## config.mk

```make
export PLATFORM = asap7
export DESIGN_NAME = xor_share_arb
export DESIGN_NICKNAME = d
export VERILOG_FILES = /design/src/rtl/xor_share_arb.sv
export SDC_FILE = /design/constraint.sdc
export NUM_CORES = 1
export LEC_CHECK = 0
export BUFFER_PORTS_ARGS = -buffer_cell BUFx2_ASAP7_75t_R
export CAP_MARGIN = 25
export CORE_MARGIN = 0.5
export CORE_UTILIZATION = 45
export CORNER = WC
export CTS_BUF_LIST = BUFx4_ASAP7_75t_R BUFx8_ASAP7_75t_R
export CTS_CLUSTER_DIAMETER = 20
export CTS_CLUSTER_SIZE = 25
export DETAILED_ROUTE_END_ITERATION = 8
export PLACE_DENSITY = 0.76
export SLEW_MARGIN = 20
export SYNTH_ARGS = -nofsm -noshare
export SYNTH_HDL_FRONTEND = slang
export SYNTH_SLANG_ARGS = --single-unit
```

## constraint.sdc

```tcl
# times in ps, capacitances in fF
create_clock -name clk -period 460 [get_ports clk]
set_input_delay 23 -clock clk [delete_from_list [all_inputs] [get_ports clk]]
set_output_delay 23 -clock clk [all_outputs]
set_load 5 [all_outputs]
```

## src/rtl/xor_share_arb.sv

```systemverilog
// xor_share_arb: one WIDTH-bit XOR unit shared by four requesters under
// round-robin arbitration. A granted requester's operands are captured on the
// grant edge and held in a result register until the downstream handshake.
// Optional feature: define XOR_SHARE_ARB_PARITY_EN to add output res_parity,
// the registered XOR-reduction of res_data.
module xor_share_arb #(
  parameter int WIDTH = 8
) (
  input  logic                 clk,
  input  logic                 rst_n,
  input  logic [3:0]           req,
  input  logic [4*WIDTH-1:0]   a_in,
  input  logic [4*WIDTH-1:0]   b_in,
  input  logic                 res_ready,
  output logic [3:0]           gnt,
  output logic                 res_valid,
  output logic [WIDTH-1:0]     res_data,
  output logic [1:0]           res_id
`ifdef XOR_SHARE_ARB_PARITY_EN
  ,
  output logic                 res_parity
`endif
);

  typedef enum logic {
    IDLE = 1'b0,
    BUSY = 1'b1
  } state_t;

  state_t             state, state_nxt;
  logic [1:0]         ptr, ptr_nxt;
  logic [1:0]         scan_base;
  logic [1:0]         scan_idx;
  logic [1:0]         win;
  logic               win_found;
  logic               handshake;
  logic               do_grant;
  logic [WIDTH-1:0]   xor_res;
  logic [3:0]         gnt_nxt;
  logic               res_valid_nxt;
  logic [WIDTH-1:0]   res_data_nxt;
  logic [1:0]         res_id_nxt;

  // Round-robin winner search; on a handshake the scan already starts just past
  // the requester being retired so back-to-back grants rotate fairly.
  always_comb begin
    handshake = (state == BUSY) && res_valid && res_ready;
    scan_base = handshake ? (res_id + 2'd1) : ptr;
    win_found = 1'b0;
    win       = 2'd0;
    scan_idx  = 2'd0;
    for (int k = 0; k < 4; k++) begin
      scan_idx = scan_base + 2'(k);
      if (!win_found && req[scan_idx]) begin
        win_found = 1'b1;
        win       = scan_idx;
      end
    end
  end

  // The shared XOR unit, fed by the winner's operand slices.
  always_comb begin
    xor_res = '0;
    for (int i = 0; i < 4; i++) begin
      if (win == 2'(i)) begin
        xor_res = a_in[i*WIDTH +: WIDTH] ^ b_in[i*WIDTH +: WIDTH];
      end
    end
  end

  // Next-state and output logic; a grant always lands the block in BUSY.
  always_comb begin
    state_nxt     = state;
    ptr_nxt       = ptr;
    gnt_nxt       = 4'b0000;
    res_valid_nxt = res_valid;
    res_data_nxt  = res_data;
    res_id_nxt    = res_id;
    do_grant      = 1'b0;
    case (state)
      IDLE: begin
        if (win_found) begin
          do_grant = 1'b1;
        end
      end
      BUSY: begin
        if (handshake) begin
          ptr_nxt = scan_base;
          if (win_found) begin
            do_grant = 1'b1;
          end else begin
            res_valid_nxt = 1'b0;
            state_nxt     = IDLE;
          end
        end
      end
      default: begin
        state_nxt = IDLE;
      end
    endcase
    if (do_grant) begin
      gnt_nxt       = 4'b0001 << win;
      res_valid_nxt = 1'b1;
      res_data_nxt  = xor_res;
      res_id_nxt    = win;
      state_nxt     = BUSY;
    end
  end

  // State, pointer and result registers; reset discards any held result.
  always_ff @(posedge clk or negedge rst_n) begin
    if (!rst_n) begin
      state      <= IDLE;
      ptr        <= 2'd0;
      gnt        <= 4'b0000;
      res_valid  <= 1'b0;
      res_data   <= '0;
      res_id     <= 2'd0;
`ifdef XOR_SHARE_ARB_PARITY_EN
      res_parity <= 1'b0;
`endif
    end else begin
      state      <= state_nxt;
      ptr        <= ptr_nxt;
      gnt        <= gnt_nxt;
      res_valid  <= res_valid_nxt;
      res_data   <= res_data_nxt;
      res_id     <= res_id_nxt;
`ifdef XOR_SHARE_ARB_PARITY_EN
      res_parity <= ^res_data_nxt;
`endif
    end
  end

endmodule

```

# After elaboration in Yosys (flattened, before gate mapping)
# Cells that the tools add are included.
# totals
register_bits	18
wordCells	69
inputBits	71
out_inout_bits	15
# op_classes
shifts	1
n_lt_le_gt_ge	4
n_eq_ne	4
n_addsub	4
n_reduce_logical	13
bitwise_logic	5
muxes	32
# op_table
op	n
$mux 8	4
$xor 8x8->8	4
$mux 1	17
$lt 2x3->1 const B	4
$mux 2	5
$bmux 1 s2	4
$logic_and 1x1->1	5
$add 2x1->2 const B	2
$add 2x2->2 const B	2
$eq 2x2->1 const B	2
$mux 4	1
$reduce_bool 2->1	2
$shl 1x2->4 const A	1
$logic_not 1->1	3
$reduce_and 3->1	1
$eq 2x1->1 const B	1
$logic_not 2->1	1
$ne 2x1->1 const B	1
$pmux 1 s2	1
$reduce_and 2->1	1
$not 1->1	1

# Depth between registers and ports, before layout
# Gate-level depths: netlist of the first run.
# depth
ltp_word	20
depth_mapped	9
depth_no_buf	7

# Worst setup path after synthesis of the first run
# Ideal clock, no wire load.
# synth_timing
path_type	reg2reg
start	register res_valid
end	register res_data[4]
setup_slack_ps	-41.5
stages_incl_launch_ff	9
synth_period_minus_slack_ps	501.5
arrival_ps	462.6
path_cell_list	DFFASRHQNx1 INVx2 AND4x2 OA31x2 OA221x2 INVx2 BUFx2 OA211x2 AOI221x1
# synth_via
elab_chain_len	20
elab_cells_between_ends	39
classes_between	3 x add/sub; 3 x eq/ne; 24 x mux; 9 x reduce/logical
# synth_lines
item	line	rtl
start, declared	16	output logic res_valid,
start signal, assigned	126	res_valid <= res_valid_nxt;
$logic_and 1x1->1 * (2 in series)	47	handshake = (state == BUSY) && res_valid && res_ready;
branches (longest 18 deep; another with $add 2x1->2)	-	
end signal, assigned	127	res_data <= res_data_nxt;
end, declared	17	output logic [WIDTH-1:0] res_data,
# Every way passes the cells marked *. The select of a mux whose other input is x is not followed.
# A chain may end at the register's enable or synchronous reset.

# Worst setup path after layout of the first run
# layout_timing
start	register res_id[0]
end	register res_data[2]
# layout_via
elab_chain_len	19
elab_cells_between_ends	38
classes_between	4 x add/sub; 3 x eq/ne; 24 x mux; 7 x reduce/logical
# layout_lines
item	line	rtl
start, declared	18	output logic [1:0] res_id
start signal, assigned	128	res_id <= res_id_nxt;
$add 2x1->2 *	48	scan_base = handshake ? (res_id + 2'd1) : ptr;
$mux 2 *	48	
branches (longest 17 deep; another with $add 2x1->2)	-	
# Marked as above.

==> results of run 1 <==
==> final cells by class <==
type | instances | area (um^2) | share of cell area (%)
tap | 52 | 1.516 | 4.341
clock buffer | 4 | 0.4811 | 1.377
timing repair buffer | 120 | 9.200 | 26.34
tie | 18 | 0.7873 | 2.254
multi-input combinational | 111 | 14.94 | 42.78
sequential | 18 | 6.823 | 19.53
inverter | 25 | 1.181 | 3.381
==> layer usage <==
| metal | GRT usage [%] | share of wire, % |
|---|---|---|
| M2 | 18.52 | 33 |
| M3 | 21.22 | 52 |
| M4 | 2.158 | 8.7 |
| M5 | 3.806 | 6.4 |
| M6 | 0 | 0 |
| M7 | 0 | 0 |
==> what timing repair did <==
item,CTS,global route
setup buffers,7,1
hold buffers,3,0
cloned,0,0
hold endpoints to repair,19,0
resized for setup,11,3
endpoints found under the setup margin,12,13
pin swaps,12,9
==> power groups by stage <==
stage	clock, mW	sequential, mW	combinational [mW]
floorplan	0	0.0630	0.101
global placement	0	0.0638	0.141
detailed placement	0	0.0638	0.143
CTS	0.0263	0.0631	0.154
global route	0.0273	0.0638	0.162
finish	0.0261	0.0630	0.156
==> sequential cells by signal, indices dropped and copies added, names as in the netlist <==
signal     cells
res_data       8
gnt            4
ptr            2
res_id         2
res_valid      1
state          1
==> through the flow <==
step	instances	setup WS [ps]	hold slack [ps]	total power, mW	setup TNS (ps)
6_report	348	-20.18	5.251	0.2448	-161.8
5_1_grt	348	-30.42	11.51	0.2533	-277.0
4_1_cts	347	-22.18	5.958	0.2438	-193.1
3_5_place_dp	333	-22.63	47.99	0.2066	-173.5
3_3_place_gp	333	-17.17	47.11	0.2049	-126.7
2_1_floorplan	178	-28.49	-5.248	0.1638	-176.3
==> critical path, stage by stage, from the launching register on <==
cell and delay [ps]:
DFFASRHQNx1 118, XNOR2x1 43, AND4x2 33, OA31x2 38, OA221x2 66, BUFx6f 37, BUFx12f 28, AND2x4 26
AO21x1 36, AOI221x1 22
==> placed cells by master (no fill, tap or decap), types with 7 or more instances in the layout <==
| master | instances |
|---|---|
| BUFx2 | 109 |
| XNOR2x2 | 30 |
| INVx1 | 21 |
| DFFASRHQNx1 | 18 |
| TIEHIx1 | 18 |
| AO21x1 | 12 |
| OR2x2 | 9 |
| BUFx3 | 8 |
| AND2x2 | 7 |
| OA211x2 | 7 |
| AOI221x1 | 7 |
==> cells in the mapped netlist (3+ instances only) <==
cell         number  area, um^2
AND2x2           13       1.137
INVx1            21      0.9185
NAND2x1           4      0.3499
OA31x2            3      0.6561
XNOR2x2          30       4.811
INVx2             3      0.1750
OR2x2             9      0.7873
AO21x1           12       1.050
DFFASRHQNx1      18       6.823
OA211x2           7      0.8165
AOI221x1          7       1.429
==> worst paths after layout <==
path	start	end	depth (start not counted)
hold / removal	rst_n	ptr[0]$_DFFE_PN0P_	3
setup reg to reg	res_id[0]$_DFFE_PN0P_	res_data[2]$_DFFE_PN0P_	9
max in group asynchronous	rst_n	res_data[1]$_DFFE_PN0P_	3
min in group clk	res_ready	res_valid$_DFFE_PN0P_	4
hold reg to reg	res_data[2]$_DFFE_PN0P_	res_data[2]$_DFFE_PN0P_	1
setup / recovery	res_id[0]$_DFFE_PN0P_	res_data[2]$_DFFE_PN0P_	9
==> kinds of logic after synthesis <==
group / synth area share, %
compound gates: 24.98
xor+xnor: 22.85
buf+inv: 7.659
flops: 29.38
other cells: 0.1883
simple gates: 14.94
==> results.md, run 1 <==
- M2 Wirelength: about 160 um
- Die Wd: around 8 um
- Io pins: 86
- Sw Pwr: between 0.09 and 0.1 mW
- # H-tree levels: 1
- Num rows: 26
- Initial Utilization: approximately 46%
- M4 routed WL: 42 um
- Share of cells above drive strength 1: between 60% and 70%
- Tightest Pin Transition: between 100 and 150 ps
- I/O Buffers: 85
- Total grt overflow: 0
- Yosys reg bits: 18
- TritonCTS Sinks: 18
- Crit path launch type: flip-flop
- RSZ-0062 raised after global routing: true
- Final min period: approximately 480 ps
- Max-cap check violation count: 0
- Crit. End Element: flip-flop
- Largest net degree at the start of global routing: 19
- Post-DP HPWL: 404.2 um
- Root Buffer: BUFx4
- Total power density per cell area: between 7000 and 8000 nW/um^2
- Final #Nets: approximately 370
- Antenna-violating nets left: 0
- # DRC: 0
- Status: finished, violations left
- Hold Path Class: in -> async
- Final WL: 485 um
- Core ar.: 50.04 um^2
- Req. time, crit path: 502 ps
- Setup CP Type: reg -> reg
- Die Y: 8.184 um
- Relative slew margins: between 60 and 70%
- Worst-Skew Late Latency: about 73 ps
- GRT Total Usage: a little under a tenth
- Slack of the critical path: -20.18 ps
- Unique masters post-synth: 35
- Clk_skew: approximately 4.4 ps
- Design area: around 35 um^2
- M3 WL: about 250 um
- TritonCTS Buffers: 3
- Cells after Synth: between 150 and 200
- Wire per inst: around 1.4 um
- Sequential Power Share: between 20% and 30%
- DR vias: between 1500 and 2000
- Die area: 66.98 um^2
- Power share of the combinational group: between 60% and 70%
- P_leak: roughly 380 nW
- Final setup viols: 12
- Seq/Total Area, Yosys: ~30%
- Peak supply drop: approximately 1900 uV
- Internal Power: 0.1486 mW
- Clock slew at reported path FFs: 32 ps
- Fin crit share: 104.4%
- Clk network pwr share: 10.7%
- Post-place instance area: ~33 um^2
- RePlAce Congestion: 0.5235
- Starting DRT DRC Count: 31
- Synthesized area: around 23 um^2
- Clock buffer depth: 2
- CTS tree: done
- FILL cells: between 200 and 300
- Worst EP arrival: roughly 520 ps
- Max-slew violation count: 0
- Failing checks: setup timing
- Highest Clock Rate: about 2.1 GHz
- Crit-path max FO: 6
- First-pass GRT wire length: between 800 and 900 um
- Final core occ: between 60% and 70%
- Flop-to-flop setup slack: -20 ps
- Vias per Instance: ~5.7
- Vias in the first global route: 2138
- Main synth FF type: DFFASRHQNx1
- Hold Fails Final Rpt: 0
- Synthesized area per cell: 0.1443 um^2
- Warnings, synthesis: 1
- Net Sw Frac: about two fifths
- Drt first pass iters: 2
- Post-synth ARST share: 100.0%
- Ant diodes: 0
- Layout area overhead: 50.41%
Power figures use the tool's default switching activity.
==> run 2: changes to the inputs <==
CTS_BUF_LIST = BUFx4_ASAP7_75t_R   (was BUFx4_ASAP7_75t_R BUFx8_ASAP7_75t_R)
==> run 2 against run 1 <==
Against the previous run: the flow still finishes with violations (setup timing); largest power group unchanged; register-to-register slack hardly changed; critical path type unchanged; cell count is 0.29% lower; worst setup slack worse by 1.5 ps; combinational power hardly changed; total power is 2.3% lower; routed wire length is 0.62% lower; clock-buffer cell count is 1 lower; design area is 0.54% lower; clock skew is 0.34 ps higher; sequential cell count stayed put.
==> results.md, run 2 (same netlist as run 1, synthesis figures left out) <==
- Total power density per cell area: 6884 nW/um^2 (-1.8%)
- Fin crit share: 104.7% (+0.32 points)
- Max-cap check violation count: 0 (unchanged)
- Largest register by flop count: res_data
- Wire per inst: 1.389 um (-0.33%)
- Max reg flops: 8 (unchanged)
- Die Y: 8.184 um (unchanged)
- Clk_skew: 4.772 ps (+0.3392 ps)
- Placed instance count: 333 (unchanged)
- Drt first pass iters: 3 (+1)
- Crit-path max FO: 6 (unchanged)
- Layout area overhead: 49.59%
- Starting DRT DRC Count: 30 (-3.2%)
- Die area: 66.98 um^2 (unchanged)
- Vias per Instance: 5.674 (about the same)
- Share of cells above drive strength 1: 67.46% (-0.11 points)
- Top Registers: res_data: 8 flops, gnt: 4 flops
- Io pins: 86 (unchanged)
- Area of the multi-input gates: 14.94 um^2 (unchanged)
- Commonest non-fill, non-tap cells in the layout: BUFx2 (108), XNOR2x2 (30), INVx1 (21)
- RSZ-0062 raised after global routing: true
- DR vias: 1969 (-0.35%)
- Peak supply drop: 1921 uV (-0.34%)
- Most common cell after layout, fill and taps aside: BUFx2
- Hold Fails Final Rpt: 0 (unchanged)
- Clock slew at reported path FFs: 33 ps (about the same)
- Crit. End Element: flip-flop
- Clock buffer depth: 2 (unchanged)
- Core ar.: 50.04 um^2 (unchanged)
- Max-slew violation count: 0 (unchanged)
- Req. time, crit path: 501 ps (about the same)
- Worst EP arrival: 523 ps (about the same)
- Crit path launch type: flip-flop
- P_leak: 375.6 nW (-1.0%)
- FILL cells: 278 (-0.36%)
- Worst-Skew Late Latency: 74 ps (about the same)
- RePlAce Congestion: 0.5235 (unchanged)
- Finished Layout Cells: 347 (-0.29%)
- TritonCTS Buffers: 3 (unchanged)
- Register area: 6.823 um^2 (unchanged)
- TritonCTS Sinks: 18 (unchanged)
- Root Buffer: BUFx4
- Highest Clock Rate: 2.076 GHz (-0.30%)
- Slack of the critical path: -21.64 ps (-1.462 ps)
- Final setup viols: 12 (unchanged)
- Final WL: 482 um (-0.62%)
- First-pass GRT wire length: 820 um (-0.36%)
- Relative slew margins: 62.14% (about the same)
- Final #Nets: 367 (-0.27%)
- Post-DP HPWL: 404.2 um (unchanged)
- Largest net degree at the start of global routing: 19 (unchanged)
- Hold Path Class: in -> async
- GRT Total Usage: 9.412% (-0.033 points)
- CTS tree: done
- # DRC: 0 (unchanged)
- # H-tree levels: 1 (unchanged)
- I/O Buffers: 85 (unchanged)
- Vias in the first global route: 2123 (-0.70%)
- Die Wd: 8.184 um (unchanged)
- Ant diodes: 0 (unchanged)
- Status: finished, violations left
- Antenna-violating nets left: 0 (unchanged)
- Setup CP Type: reg -> reg
- Num rows: 26 (unchanged)
- Tightest Pin Transition: 121.2 ps (+0.1633 ps)
- Initial Utilization: 46.42% (unchanged)
- Total grt overflow: 0 (unchanged)
- Final core occ: 69.43% (-0.38 points)
- Failing checks: setup timing
- Final min period: 481.6 ps (+1.462 ps)
## run 2: changes by cell type in the layout (fill, tap and decap cells not counted)
cell / previous run / this run
BUFx2: 109 / 108
BUFx8: 1 / 0
INVx2: 2 / 3
## run 2: stage by stage
step	power (mW)	setup WS (ps)	area [um^2]	setup TNS, ps	hold WS, ps
2_1_floorplan	0.1638	-28.49	24.00	-176.3	-5.248
3_3_place_gp	0.2049	-17.17	33.01	-126.7	47.11
3_5_place_dp	0.2066	-22.63	33.01	-173.5	47.99
4_1_cts	0.2383	-23.40	34.53	-203.4	4.912
5_1_grt	0.2479	-32.44	34.74	-301.3	10.15
6_report	0.2392	-21.64	34.74	-183.2	5.387
## run 2: timing repair
action | in CTS | in global routing
pin swaps | 12 | 8
setup endpoints to repair | 12 | 13
setup buffers | 6 | 1
hold endpoints to repair | 19 | 0
gates resized for setup | 11 | 3
hold buffers | 3 | 0
## run 2: final cells by class
type	instances	share of cell area (%)
Sequential cell	18	19.64
Inverter	25	3.399
Tie cell	18	2.266
Tap cell	52	4.364
Clock inverter	1	0.1679
Clock buffer	3	0.8812
Timing Repair Buffer	119	26.27
Multi-Input combinational cell	111	43.01
## run 2: metal layers
| layer | part of all wire, % | vias up | wire length [um] | track usage [%] |
|---|---|---|---|---|
| M1 | - | 789 | - | - |
| M2 | 35 | 1002 | 167 | 18.81 |
| M3 | 51 | 131 | 245 | 20.84 |
| M5 | 6.2 | 0 | 30 | 3.806 |
| M6 | 0 | 0 | 0 | 0 |
| M4 | 7.9 | 47 | 38 | 2.158 |
| M7 | 0 | - | 0 | 0 |
## run 2: path summary, 6_finish.rpt
check / from / end / slack [ps] / depth (start not counted)
max in group asynchronous: rst_n / res_data[1]$_DFFE_PN0P_ / 420 / 3
worst min register to register: res_data[2]$_DFFE_PN0P_ / res_data[2]$_DFFE_PN0P_ / 96 / 1
worst max register to register: res_id[0]$_DFFE_PN0P_ / res_data[1]$_DFFE_PN0P_ / -22 / 9
min in group clk: res_ready / res_valid$_DFFE_PN0P_ / 17 / 4
worst max-delay path: res_id[0]$_DFFE_PN0P_ / res_data[1]$_DFFE_PN0P_ / -22 / 9
worst min-delay path: rst_n / ptr[0]$_DFFE_PN0P_ / 5 / 3
## run 2: power by group
group / switching [mW] / internal (mW)
clock: 0.0114 / 0.00966
sequential: 0.0104 / 0.0526
combinational: 0.0740 / 0.0808
## run 2: critical path, stage by stage (launching register included)
cell	delay (ps)
DFFASRHQNx1	118
XNOR2x1	43
AND4x2	33
OA31x2	38
OA221x2	66
BUFx6f	37
BUFx12f	28
AND2x4	26
AO21x1	34
AOI221x1	23
==> run 3: changes to the inputs <==
RECOVER_POWER = 25   (was default)
SETUP_SLACK_MARGIN = 50.0   (was default)
clock period = 420 ps   (was 460 ps; I/O delays follow)
==> run 3 against run 2 <==
Against the previous run: utilization grew 2.6 points; sequential share of layout area shrank 0.71 points; sequential cell count is the same; clock skew shrank 0.49 ps; clock-buffer cell count is the same; largest cell class unchanged; first-iteration DRC count shrank 43%; maximum frequency shrank 2.1%; largest power group unchanged; cell count grew 3.7%; global-route usage grew 0.60 points; the run still ends with setup timing unresolved; combinational power grew 15%; via count grew 5.8%.
==> results.md, run 3 (same netlist as run 1, synthesis figures left out) <==
- Status: finished, violations left
- Failing checks: setup timing
- FILL cells: 278 (unchanged)
- Num rows: 26 (unchanged)
- P_leak: 403.7 nW (+7.5%)
- RePlAce Congestion: 0.5418 (+3.5%)
- Hold Fails Final Rpt: 0 (unchanged)
- Clock buffer depth: 2 (unchanged)
- Io pins: 86 (unchanged)
- TritonCTS Buffers: 3 (unchanged)
- Vias in the first global route: 2199 (+3.6%)
- I/O Buffers: 85 (unchanged)
- Final WL: 524 um (+8.7%)
- Antenna-violating nets left: 0 (unchanged)
- Largest register by flop count: res_data
- Peak supply drop: 1791 uV (-6.8%)
- Worst EP arrival: 535 ps (+12 ps)
- Final core occ: 72.06% (+2.6 points)
- Ant diodes: 0 (unchanged)
- Post-DP HPWL: 420.3 um (+4.0%)
- Wire per inst: 1.456 um (+4.8%)
- Drt first pass iters: 2 (-1)
- Core ar.: 50.04 um^2 (unchanged)
- R2R depth: 9 (unchanged)
- Root Buffer: BUFx4
- Finished Layout Cells: 360 (+3.7%)
- Final #Nets: 380 (+3.5%)
- M4 routed WL: 49 um (+29%)
- GRT Total Usage: 10.01% (+0.60 points)
- Slack of the critical path: -71.87 ps (-50.23 ps)
- DR vias: 2083 (+5.8%)
- Worst-Skew Late Latency: 74 ps (about the same)
- CTS tree: done
- TritonCTS Sinks: 18 (unchanged)
- Layout area overhead: 55.24%
- Starting DRT DRC Count: 17 (-43%)
- Fin crit share: 117.1% (+12 points)
- Crit. End Element: flip-flop
- Most common cell after layout, fill and taps aside: BUFx2
- Vias per Instance: 5.786 (+2.0%)
- Critical-path top delay cell: DFFASRHQNx1
- Largest stage delay, worst path: 100 ps (-18 ps)
- Placed instance count: 337 (+1.2%)
- Relative slew margins: 61.21% (-0.93 points)
- Top Registers: res_data: 8 flops, gnt: 4 flops
- Total grt overflow: 0 (unchanged)
- Max-cap check violation count: 0 (unchanged)
- First-pass GRT wire length: 858 um (+4.6%)
- Crit path launch type: flip-flop
- Crit-path max FO: 4 (-2)
- Die area: 66.98 um^2 (unchanged)
- # DRC: 0 (unchanged)
- # H-tree levels: 1 (unchanged)
- Area of the multi-input gates: 15.31 um^2 (+2.4%)
- CP cell instances: BUFx3 > INVx4 > AND4x2 > OA21x2 > BUFx3 > AOI211x1 > AND3x2 > OA211x2 > AOI221x1
- Largest net degree at the start of global routing: 19 (unchanged)
- Die Y: 8.184 um (unchanged)
- Tightest Pin Transition: 124.1 ps (+2.969 ps)
- M2 Wirelength: 168 um (+0.60%)
- Highest Clock Rate: 2.033 GHz (-2.1%)
- Register area: 6.823 um^2 (unchanged)
- Final setup viols: 14 (+2)
- Setup CP Type: reg -> reg
- Final min period: 491.9 ps (+10.23 ps)
- Max reg flops: 8 (unchanged)
- Initial Utilization: 46.42% (unchanged)
- Commonest non-fill, non-tap cells in the layout: BUFx2 (111), XNOR2x2 (30), INVx1 (21)
- Clk_skew: 4.280 ps (-0.4922 ps)
- Max-slew violation count: 0 (unchanged)
- Req. time, crit path: 463 ps (-38 ps)
- Crit path from: res_valid$_DFFE_PN0P_
- Flop-to-flop setup slack: -72 ps (-50 ps)
- Share of cells above drive strength 1: 69.16% (+1.7 points)
- Die Wd: 8.184 um (unchanged)
- M3 WL: 275 um (+12%)
- RSZ-0062 raised after global routing: true
- Worst r2r dst: res_data[1]$_DFFE_PN0P_
- Total power density per cell area: 7503 nW/um^2 (+9.0%)
- Clock slew at reported path FFs: 33 ps (about the same)
- Hold Path Class: in -> async
- Critical Path Most Common Cell: BUFx3
- RR Startpoint: res_valid$_DFFE_PN0P_
[run 3: cell types whose count changed in the layout (fill, tap and decap cells not counted)]
cell / delta
AO21x2: +1
AND2x4: -2
BUFx6f: +3
BUFx2: +3
AO21x1: -1
INVx3: -2
OA221x2: +2
BUFx12f: -1
INVx4: +3
BUFx3: +5
AND2x2: +2
[run 3: how the worst max path moves through the flow]
stage | to | slack, ps | cells after the start
CTS | res_data[1]$_DFFE_PN0P_ | -64 | 9
global route | res_data[1]$_DFFE_PN0P_ | -80 | 9
detailed placement | res_data[1]$_DFFE_PN0P_ | -89 | 7
finish | res_data[1]$_DFFE_PN0P_ | -72 | 9
floorplan | res_data[0]$_DFFE_PN0P_ | -68 | 8
global placement | res_data[5]$_DFFE_PN0P_ | -73 | 7
[run 3: cell type report]
cell class | instances | share of cell area, %
tie cells | 18 | 2.184
clock inverters | 1 | 0.1617
well taps | 52 | 4.205
clock buffers | 3 | 0.8492
repair buffers | 129 | 27.62
inverters | 25 | 3.437
repair inverters | 1 | 0.1617
flip-flops and latches | 18 | 18.92
multi-input cells | 113 | 42.46
[run 3: worst max-delay path, delay by kind of cell, from the launching register on]
kind,cells,cell delay [ps]
AO/OA/AOI/OAI,4,155
flip-flops,1,100
AND/OR/NAND/NOR,2,113
buffers and inverters,3,89
[run 3: power breakdown]
group	switching [mW]	total (mW)	internal, mW
Clock	0.0130	0.0236	0.0106
Sequential	0.0104	0.0680	0.0575
Combinational	0.0861	0.179	0.0925
Total	0.110	0.271	0.161
[run 3: through the flow]
step	power (mW)	worst slack (ps)	TNS, ps	hold slack (ps)	instance area, um^2
2_1_floorplan	0.1799	-68.46	-604.0	-7.248	24.03
3_3_place_gp	0.2257	-73.37	-755.1	44.74	33.30
3_5_place_dp	0.2282	-89.12	-900.3	45.37	33.30
4_1_cts	0.2628	-64.45	-684.3	3.173	35.27
5_1_grt	0.2798	-79.56	-912.9	4.865	36.06
6_report	0.2705	-71.87	-804.5	1.588	36.06
[run 3: timing repair]
action,4_1_cts,5_1_grt
endpoints found under the hold margin,18,0
cloned,3,0
gates resized for setup,8,9
setup buffers,8,6
setup endpoints to repair,14,14
pin swaps,10,14
hold buffers,2,0
[run 3: routing by layer]
metal | up-vias | global-route usage [%] | part of all wire (%)
M1 | 823 | - | -
M2 | 1058 | 18.64 | 32
M3 | 154 | 23.04 | 52
M7 | - | 0 | 0
M6 | 0 | 0 | 0
M4 | 48 | 2.651 | 9.4
M5 | 0 | 4.000 | 5.9
